## src/rtl/addac_unit_if.sv

```systemverilog
// ---------------------------------------------------------------------------
// addac_unit_if
//
// Purpose:
//   Groups the operand, select and result signals of the ADDAC accumulator
//   leaf into one bundle.
//
// Signals:
//   a     operand (WIDTH bits)
//   sel0  operation select, LSB
//   sel1  operation select, MSB
//   s     operation result (WIDTH bits, combinational)
//   cout  carry / borrow / clamp flag (combinational)
//
// Modports:
//   master  drives a/sel0/sel1 and observes s/cout
//   slave   the accumulator unit itself
// ---------------------------------------------------------------------------
interface addac_unit_if #(
    parameter int WIDTH = 4
);
    logic [WIDTH-1:0] a;
    logic             sel0;
    logic             sel1;
    logic [WIDTH-1:0] s;
    logic             cout;

    modport master (
        output a,
        output sel0,
        output sel1,
        input  s,
        input  cout
    );

    modport slave (
        input  a,
        input  sel0,
        input  sel1,
        output s,
        output cout
    );
endinterface

```

## src/rtl/addac_unit.sv

```systemverilog
// ---------------------------------------------------------------------------
// addac_unit
//
// Purpose:
//   Small add/accumulate datapath. Each cycle {sel1,sel0} selects LOAD, ADD,
//   SUB or HOLD between the operand a and the internal accumulator acc.
//   The result is presented combinationally on s/cout and captured into acc
//   on the next rising clock edge.
//
// Ports:
//   clk   system clock, rising edge active
//   rst   asynchronous active-low reset; clears acc and forces s/cout to 0
//   bus   addac_unit_if.slave (a, sel0, sel1 in; s, cout out)
//
// Configuration:
//   ADDAC_SATURATE_EN  when defined, ADD clamps to all-ones on carry and SUB
//                      clamps to zero on borrow; cout then flags the clamp.
//                      When undefined, results wrap modulo 2^WIDTH.
// ---------------------------------------------------------------------------
module addac_unit #(
    parameter int WIDTH = 4
) (
    input  logic         clk,
    input  logic         rst,
    addac_unit_if.slave  bus
);

    typedef enum logic [1:0] {
        OP_LOAD = 2'b00,
        OP_ADD  = 2'b01,
        OP_SUB  = 2'b10,
        OP_HOLD = 2'b11
    } op_e;

    logic [WIDTH-1:0] acc;
    logic [WIDTH:0]   sum_wide;
    logic [WIDTH:0]   diff_wide;
    logic [WIDTH-1:0] result;
    logic             flag;
    op_e              op;

    assign op = op_e'({bus.sel1, bus.sel0});

    // Both arithmetic paths are evaluated one bit wider than the data. The
    // extra MSB of the sum is the carry; the extra MSB of the difference is
    // set exactly when a > acc, i.e. it is the borrow.
    always_comb begin
        sum_wide  = {1'b0, acc} + {1'b0, bus.a};
        diff_wide = {1'b0, acc} - {1'b0, bus.a};
    end

    // Result and flag selection. Reset is treated as a combinational override
    // so s/cout read zero for as long as rst is low, not just after an edge.
    always_comb begin
        result = '0;
        flag   = 1'b0;
        if (rst) begin
            case (op)
                OP_LOAD: begin
                    result = bus.a;
                    flag   = 1'b0;
                end
                OP_ADD: begin
                    flag = sum_wide[WIDTH];
`ifdef ADDAC_SATURATE_EN
                    result = sum_wide[WIDTH] ? {WIDTH{1'b1}} : sum_wide[WIDTH-1:0];
`else
                    result = sum_wide[WIDTH-1:0];
`endif
                end
                OP_SUB: begin
                    flag = diff_wide[WIDTH];
`ifdef ADDAC_SATURATE_EN
                    result = diff_wide[WIDTH] ? {WIDTH{1'b0}} : diff_wide[WIDTH-1:0];
`else
                    result = diff_wide[WIDTH-1:0];
`endif
                end
                OP_HOLD: begin
                    result = acc;
                    flag   = 1'b0;
                end
                default: begin
                    result = '0;
                    flag   = 1'b0;
                end
            endcase
        end
    end

    assign bus.s    = result;
    assign bus.cout = flag;

    // The accumulator captures whatever is on s, so the result of one cycle
    // becomes the acc operand of the next. cout is intentionally not stored.
    always_ff @(posedge clk or negedge rst) begin
        if (!rst) begin
            acc <= '0;
        end else begin
            acc <= result;
        end
    end

endmodule

```

## src/flat_wrapper.sv

```systemverilog
// flat-port wrapper written by rule: the top's interface ports become plain ports
module addac_unit_flat 
#(
    parameter int WIDTH = 4
)
  (clk, rst, bus_a, bus_sel0, bus_sel1, bus_s, bus_cout);
  addac_unit_if #(.WIDTH(WIDTH)) bus_i ();
  input  logic clk;
  input  logic rst;
  input wire logic [$bits(bus_i.a)-1:0] bus_a;
  input wire logic [$bits(bus_i.sel0)-1:0] bus_sel0;
  input wire logic [$bits(bus_i.sel1)-1:0] bus_sel1;
  output wire logic [$bits(bus_i.s)-1:0] bus_s;
  output wire logic [$bits(bus_i.cout)-1:0] bus_cout;
  assign bus_i.a = bus_a;
  assign bus_i.sel0 = bus_sel0;
  assign bus_i.sel1 = bus_sel1;
  assign bus_s = bus_i.s;
  assign bus_cout = bus_i.cout;
  addac_unit #(.WIDTH(WIDTH)) u_core (.clk(clk), .rst(rst), .bus(bus_i));
endmodule
```

## config.mk

```make
export PLATFORM = ihp-sg13g2
export DESIGN_NAME = addac_unit_flat
export DESIGN_NICKNAME = d
export VERILOG_FILES = /design/src/rtl/addac_unit_if.sv /design/src/rtl/addac_unit.sv /design/src/flat_wrapper.sv
export SDC_FILE = /design/constraint.sdc
export NUM_CORES = 1
export LEC_CHECK = 0
export BUFFER_PORTS_ARGS = -buffer_cell sg13g2_buf_1
export CAP_MARGIN = 20
export CELL_PAD_IN_SITES_DETAIL_PLACEMENT = 2
export CELL_PAD_IN_SITES_GLOBAL_PLACEMENT = 2
export CORE_AREA = 35 35 98 101
export CTS_CLUSTER_DIAMETER = 200
export DETAILED_ROUTE_END_ITERATION = 8
export DIE_AREA = 0 0 133 136
export GPL_TIMING_DRIVEN = 0
export PLACE_DENSITY = 0.84
export SLEW_MARGIN = 20
export SYNTH_ARGS = -nofsm -noshare
export SYNTH_HDL_FRONTEND = slang
export SYNTH_SLANG_ARGS = --single-unit
```

## constraint.sdc

```tcl
create_clock -name clk -period 2.8 [get_ports clk]
set_clock_uncertainty 0.15 [all_clocks]
set_input_delay 0.7 -clock clk [delete_from_list [all_inputs] [get_ports clk]]
set_output_delay 0.7 -clock clk [all_outputs]
set_load 0.01 [all_outputs]
```

; After elaboration in Yosys (flattened, before gate mapping)
; Index checks and enable logic that the tools add are counted.
[word_totals]
out_inout_bits = 5
ff_bits = 4
word_cells = 12
[classes]
n_eq_ne = 3
reduce_logical = 2
n_addsub = 2
mux = 4
[ops]
columns = cell, count
row1 = 4-bit one-hot mux with 4 select lines, 1
row2 = 4-bit by 4-bit adder with 5-bit output, 1
row3 = 4-bit by 4-bit subtractor with 5-bit output, 1
row4 = 2-bit equality test (second input constant), 2
row5 = 4-bit 2-to-1 mux, 1
row6 = 1-bit one-hot mux with 3 select lines, 1
row7 = 2-bit by 1-bit equality test with 1-bit output (second input constant), 1
row8 = 2-bit zero test, 1
row9 = 2-bit OR reduction, 1
row10 = 1-bit 2-to-1 mux, 1

; Depth between registers and ports, before layout
; Gate-level depths: netlist of the first run.
[depth]
word_depth = 4
depth_mapped = 6
depth_no_buf = 5

; Least setup slack after synthesis of the first run
; Ideal clock, no wire load.
[synth_timing]
kind = input-to-output
from = input bus_a[2]
to = output bus_s[3]
cell_stages = 5
t_arrival_ns = 1.459
path_slack_ns = 0.491
n_path_buf = 0
cell_sequence = inv_1 -> a221oi_1 -> or4_2 -> a221oi_1 -> and4_1
[synth_between]
elab_chain_len = 3
elab_cells_between_ends = 4
cone_classes = add/sub (2) / mux (2)
[synth_rtl]
columns = element, line
row1 = start: declaration, flat_wrapper.sv:10  ; input wire logic [$bits(bus_i.a)-1:0] bus_a;
row2 = 4-bit by 4-bit subtractor with 5-bit output or 4-bit by 4-bit adder with 5-bit output (tied branches), "addac_unit.sv:49, addac_unit.sv:48"
row3 = 4-bit one-hot mux with 4 select lines (*), addac_unit.sv:58  ; case (op)
row4 = 4-bit 2-to-1 mux (*), addac_unit.sv:57  ; if (rst) begin
row5 = end: declaration, flat_wrapper.sv:13  ; output wire logic [$bits(bus_i.s)-1:0] bus_s;
; Every way passes the cells marked *; elsewhere a longest branch is shown, timed or not.

; Final worst setup path of the first run
[layout_timing]
from = input bus_a[0]
to = output bus_s[3]
; The elaborated chain is that of the path after synthesis.

==> results.md, run 1 <==
* Relative slew slack at between 80% and 90%
* Setup TNS at 0 ns
* Drt drc at 0
* Worst Max-Slew Pin Slew at 0.360 ns
* CP delay by family, top: compound AO/OA/AOI/OAI gates
* Max Clk Rate at between 300 and 400 MHz
* Postcts setup bufs at 0
* Antenna violations before repair at 0
* Clk slew on worst S/H paths at 0.03 ns
* Status: finished, final reports clean
* Synth Instances at between 100 and 150
* Maximum VDD drop at 819 uV
* FILL cells at 298
* Area Overhead vs Synth at 11.7%
* Reg power frac at around two fifths
* Gpl congestion at approximately 0.48
* DR pass1 iterations at 4
* Final period util at about 96%
* CTS Hold Buffers Added at 0
* Root buf cell: buf_2
* Critical path launch point type: input pin
* GRT Overall Usage at under 10%
* Syn_nets at 113
* Post-DR vias/cell at ~6.6
* Inserted Clock Buffers at 3
* H-tree depth at 1
* Worst Path Max Fanout at 8
* Final WL at 3460 um
* Seq cells post-synth at 4
* Worst hold path class: reg -> reg
* Chip width at around 130 um
* Largest register by flop count: u_core.acc
* Critical path class: in -> out
* GRT Residual Overflow at 0
* Placeable core area at 3800 um^2
* Yosys top cell area share at 16.0%
* Vias in the first global route at 851
* Fin nets at 134
* Final instance area at roughly 1400 um^2
* NetSw at 0.0671 mW
* Wire length per cell after detailed routing at approximately 28 um
* P_leak at 151 nW
* Rows at 16
* PortBufs at 11
* CTS Sinks at 4
* Combinational Power Share at 41.1%
* Synthesis Warnings at 1
* Regs by FF count: u_core.acc: 4 flops
* Metal3 GRT Util at 3.95%
* Ports at 13
* Net Sw Frac at 32.1%
* Minimum clock period after layout at 2.67 ns
* Fin. Hold Viols at 0
* PD cells at 153 nW/um^2
* Sequential area share after synthesis at 16.0%
* Area leader, netlist: dfrbpq_1
* Die Y at 136 um
* Skew-Pair Late Insertion Delay at 0.14 ns
* Setup-failing EPs final at 0
* Worst Path Buf+Inv at 2
* Global-route Metal2 utilization at under 10%
* Setup crit end kind: output pin
* RSZ-0062 raised after global routing: false
* Critical Path AT at 1.82 ns
* DP HPWL at between 2000 and 3000 um
* Critical path's largest stage delay at ~0.31 ns
* Initial DRC count at 44
* CTS tree: built
* Die ar. at approximately 18000 um^2
* Post-DRT Antenna Nets at 0
* GRT Metal4 Usage at 0%
* Multi-input gate area at 858 um^2
* Commonest cells post-synth: o21ai_1 (14), nand2_1 (12), inv_1 (11)
* Crit-path cells: buf_1 > nand2b_2 > a221oi_1 > nor2_1 > a221oi_1 > and4_1 > buf_1
* Mean area per synthesized cell at 11.6 um^2
* Wire length of the first global-routing pass at 5320 um
* Fraction of layout cells with a size suffix above 1 at 8.87%
* Area post-placement at approximately 1300 um^2
* Max Slew Vio Count at 0
* Clock Power Share at 17.0%
* Clock Path Buffers at 2
* Cell internal pwr at 0.142 mW
* Vias post-DR at 821
* Post-cts resize count at 0
* Synth area leaders: dfrbpq_1 (16%), o21ai_1 (10%), nand2_1 (7.1%), nor2_1 (5.3%), nor3_1 (5.2%)
* Antenna diodes at 0
* Most used flip-flop cell after synthesis: dfrbpq_1
* Pin count of the biggest net entering global routing at 9
* Register area at about 200 um^2
* Number of max-cap violations at 0
* Initial core utilization at 32.1%
* Max FFs per register at 4
* TAP cells at 0
* CP max-delay cell: a221oi_1
* Req. time, crit path at 1.95 ns
* Synth Cell Area at roughly 1200 um^2
* Yosys cell types at 26
* Top-count cell post-synth: o21ai_1
* Max-fanout violation count at 0
* Top Usage Layer GRT: Metal2
## worst reg2reg max path, stage delays in order (launching register included)
cell and delay [ns]:
dfrbpq_1 0.21, buf_16 0.09, buf_1 0.16, nand2b_2 0.16, a221oi_1 0.16, or4_2 0.27, a221oi_1 0.14, and4_1 0.20
## cells by family (layout without fill, tap and decap cells)
family / count (synthesis) / in the layout / synth area share, %
DFF: 4 / 4 / 16.0
and+or+nand+nor: 53 / 53 / 41.0
AOI/OAI and AO/OA: 29 / 29 / 24.7
buffers and inverters: 16 / 35 / 13.7
muxes: 3 / 3 / 4.61
## placed cells by master, fill, tap and decap left out, types with 5 or more instances in the layout
cell type  instances
nor2b_1            5
a21oi_1            6
inv_1             11
nor2_1             9
o21ai_1           14
nor3_1             7
nand4_1            5
buf_1             18
nand2_1           12
## metal layers
| layer | vias up | wire, um | part of all wire, % |
|---|---|---|---|
| Metal5 | - | 0 | 0 |
| Metal4 | 0 | 56 | 1.6 |
| Metal3 | 15 | 1490 | 43 |
| Metal2 | 385 | 1910 | 55 |
| Metal1 | 421 | - | - |
## final cells by class
cell class	count	share of cell area, %
plain buffers	5	7.85
clock buffers	3	1.99
inverters	11	4.39
multi-input cells	85	62.9
flip-flops and latches	4	14.4
repair buffers	16	8.51
## power groups by stage
stage | clock network (mW) | registers (mW) | logic (mW)
5_1_grt | 0.0383 | 0.0881 | 0.0943
3_3_place_gp | 0 | 0.0882 | 0.0801
2_1_floorplan | 0 | 0.0876 | 0.0602
6_report | 0.0356 | 0.0877 | 0.0859
4_1_cts | 0.0363 | 0.0878 | 0.0862
3_5_place_dp | 0 | 0.0884 | 0.0858
## final timing paths
path / slack (ns) / cells past startpoint / start / endpoint
min in group asynchronous: 0.76 / 1 / rst / u_core.acc[2]
max: 0.13 / 7 / bus_a[0] / bus_s[3]
max in group asynchronous: 1.72 / 1 / rst / u_core.acc[3]
min: 0.39 / 3 / u_core.acc[3] / u_core.acc[3]
min reg2reg: 0.39 / 3 / u_core.acc[3] / u_core.acc[3]
max reg2reg: 1.14 / 7 / u_core.acc[0] / u_core.acc[3]
## stage by stage
step | util, % | total power [mW] | hold WS, ns | cells | setup slack (ns)
finish | 35.9 | 0.209 | 0.389 | 124 | 0.126
global route | 35.9 | 0.221 | 0.436 | 124 | 0.0369
CTS | 35.9 | 0.210 | 0.396 | 124 | 0.125
detailed placement | 35.2 | 0.174 | 0.386 | 121 | 0.128
global placement | 34.2 | 0.168 | 0.275 | 116 | 0.157
floorplan | - | 0.148 | 0.270 | 105 | 0.491
Note: power is estimated with default switching activity, not from simulation.
==> inputs of run 2 (changes only) <==
--- a/config.mk
+++ b/config.mk
@@ -7,14 +7,14 @@
 export LEC_CHECK = 0
 export BUFFER_PORTS_ARGS = -buffer_cell sg13g2_buf_1
 export CAP_MARGIN = 20
-export CELL_PAD_IN_SITES_DETAIL_PLACEMENT = 2
-export CELL_PAD_IN_SITES_GLOBAL_PLACEMENT = 2
+export CELL_PAD_IN_SITES_DETAIL_PLACEMENT = 1
+export CELL_PAD_IN_SITES_GLOBAL_PLACEMENT = 1
 export CORE_AREA = 35 35 98 101
 export CTS_CLUSTER_DIAMETER = 200
 export DETAILED_ROUTE_END_ITERATION = 8
 export DIE_AREA = 0 0 133 136
 export GPL_TIMING_DRIVEN = 0
-export PLACE_DENSITY = 0.84
+export PLACE_DENSITY = 0.7
 export SLEW_MARGIN = 20
 export SYNTH_ARGS = -nofsm -noshare
 export SYNTH_HDL_FRONTEND = slang
==> run 2 against run 1 <==
Effect of this change:
- maximum frequency grew 1.1%
- utilization is the same
- final cell count is the same
- critical path depth is the same
- largest power group unchanged
- worst hold slack lost 0.077 ns
- critical endpoint unchanged
- power shrank 1.9%
- sequential power is essentially flat
- sequential cell count is the same
- clock-buffer cell count is the same
==> results.md, run 2 (synthesis results as in run 1) <==
* Metal4 WL at 0 um
* Clk slew on worst S/H paths at roughly 0.03 ns
* Worst-case hold slack at approximately 0.31 ns
* Die Y at 136 um
* DR pass1 iterations at 3
* Setup TNS at 0 ns
* Gpl congestion at around 0.47
* PortBufs at 11
* Metal3 WL at 1280 um
* Most common cell after layout, fill and taps aside: buf_1
* Inserted Clock Buffers at 3
* CTS tree: built
* Combinational Power Share at 40.2%
* CTS Sinks at 4
* Root buf cell: buf_2
* Placeable core area at between 3000 and 4000 um^2
* Die ar. at 18100 um^2
* Max Slew Vio Count at 0
* RSZ-0062 raised after global routing: false
* Chip width at 133 um
* Vias in the first global route at 799
* Leading cell types in the layout, fill and taps excluded: buf_1 (18), o21ai_1 (14), nand2_1 (12), inv_1 (11), nor2_1 (9)
* Net Sw Frac at 30.8%
* Ports at 13
* Post-DRT Antenna Nets at 0
* Reg power frac at roughly 43%
* Post-layout util at around 36%
* Reg2reg start: u_core.acc[0]
* Final WL at 2930 um
* Clock Path Buffers at 2
* TAP cells at 0
* Critical Path AT at approximately 1.8 ns
* H-tree depth at 1
* Area Overhead vs Synth at 11.7%
* Final period util at 94.4%
* Fin nets at approximately 130
* Total Power at 0.205 mW
* Req. time, crit path at about 2.0 ns
* Drt drc at 0
* Fraction of layout cells with a size suffix above 1 at 8.87%
* Status: finished, final reports clean
* Critical path launch point type: input pin
* Max FFs per register at 4
* R2R depth at 7
* Setup crit end kind: output pin
* Fin. Hold Viols at 0
* Post-cts resize count at 0
* Worst Max-Slew Pin Slew at 0.339 ns
* GRT Overall Usage at between 2 and 2.5%
* Reg2reg setup slack at 1.18 ns
* Worst hold path class: reg -> reg
* Cell depth of the worst hold path at 3
* Setup-failing EPs final at 0
* Worst Path Max Fanout at 7
* Critical path class: in -> out
* CTS Hold Buffers Added at 0
* Regs by FF count: u_core.acc: 4 flops
* Hold EP: u_core.acc[0]
* Minimum clock period after layout at 2.64 ns
* CP max-delay cell: or4_2
* Post-DR vias/cell at 6.28
* Max Clk Rate at 378 MHz
* Skew-Pair Late Insertion Delay at 0.14 ns
* DP HPWL at 2510 um
* Antenna diodes at 0
* P_leak at 142 nW
* Pin count of the biggest net entering global routing at 9
* Wl on Metal2 at 1660 um
* Rows at 16
* NetSw at 0.0631 mW
* Relative slew slack at 86.5%
* Clock Power Share at 17.1%
* Crit-path cells: buf_1 > inv_1 > a221oi_1 > or4_2 > a221oi_1 > and4_1 > buf_1
* PD cells at about 150 nW/um^2
* FILL cells at 317
* Max-fanout violation count at 0
* Cell internal pwr at 0.142 mW
* Initial DRC count at 26
* Largest register by flop count: u_core.acc
* Wire length of the first global-routing pass at between 4000 and 5000 um
* Hold wc startpoint: u_core.acc[0]
* Postcts setup bufs at 0
* Number of max-cap violations at 0
* Vias post-DR at 779
* Wire length per cell after detailed routing at 23.7 um
* Initial core utilization at 32.1%
* GRT Residual Overflow at 0
* FF-to-FF End: u_core.acc[3]
* Antenna violations before repair at 0
* Maximum VDD drop at 356 uV
* Critical path's largest stage delay at 0.26 ns
run 2: cell counts in the layout (fill, tap and decap cells not counted):
No cell type changed its count.
run 2: worst max-delay path, delay by kind of cell:
kind	cells	cell delay, ns
AO/OA/AOI/OAI	2	0.32
buffers and inverters	3	0.32
AND/OR/NAND/NOR	2	0.45
run 2: through the flow:
step	std cells	instance area (um^2)	worst slack (ns)
after floorplan	105	1220	0.491
after global placement	116	1300	0.166
after detailed placement	121	1340	0.139
after CTS	124	1360	0.136
after global routing	124	1360	0.0357
final	124	1360	0.156
run 2: worst max path at each step:
stage	start	endpoint	slack [ns]	depth (start not counted)
2_1_floorplan	bus_a[2]	bus_s[3]	0.49	5
3_3_place_gp	bus_a[0]	bus_s[3]	0.17	7
6_report	bus_a[2]	bus_s[3]	0.16	7
4_1_cts	bus_a[0]	bus_s[3]	0.14	7
5_1_grt	bus_a[0]	bus_s[3]	0.04	7
3_5_place_dp	bus_a[0]	bus_s[3]	0.14	7
run 2: final cells by class:
| cell class | count | area (um^2) | share of cell area, % |
|---|---|---|---|
| Clock buffer | 3 | 27.2 | 1.99 |
| Sequential cell | 4 | 196 | 14.4 |
| Timing Repair Buffer | 16 | 116 | 8.51 |
| Multi-Input combinational cell | 85 | 858 | 62.9 |
| Buffer | 5 | 107 | 7.85 |
| Inverter | 11 | 59.9 | 4.39 |
run 2: power by group through the flow:
stage          Sequential, mW  Combinational [mW]  Clock [mW]
2_1_floorplan          0.0876              0.0602           0
3_3_place_gp           0.0882              0.0795           0
3_5_place_dp           0.0885              0.0833           0
4_1_cts                0.0879              0.0836      0.0359
5_1_grt                0.0882              0.0916      0.0380
6_report               0.0877              0.0824      0.0350
run 2: layer usage:
metal | up-vias | global-route usage (%) | part of all wire (%)
Metal5 | - | 0 | 0
Metal4 | 0 | 0 | 0
Metal3 | 2 | 3.50 | 44
Metal2 | 356 | 5.58 | 56
Metal1 | 421 | - | -
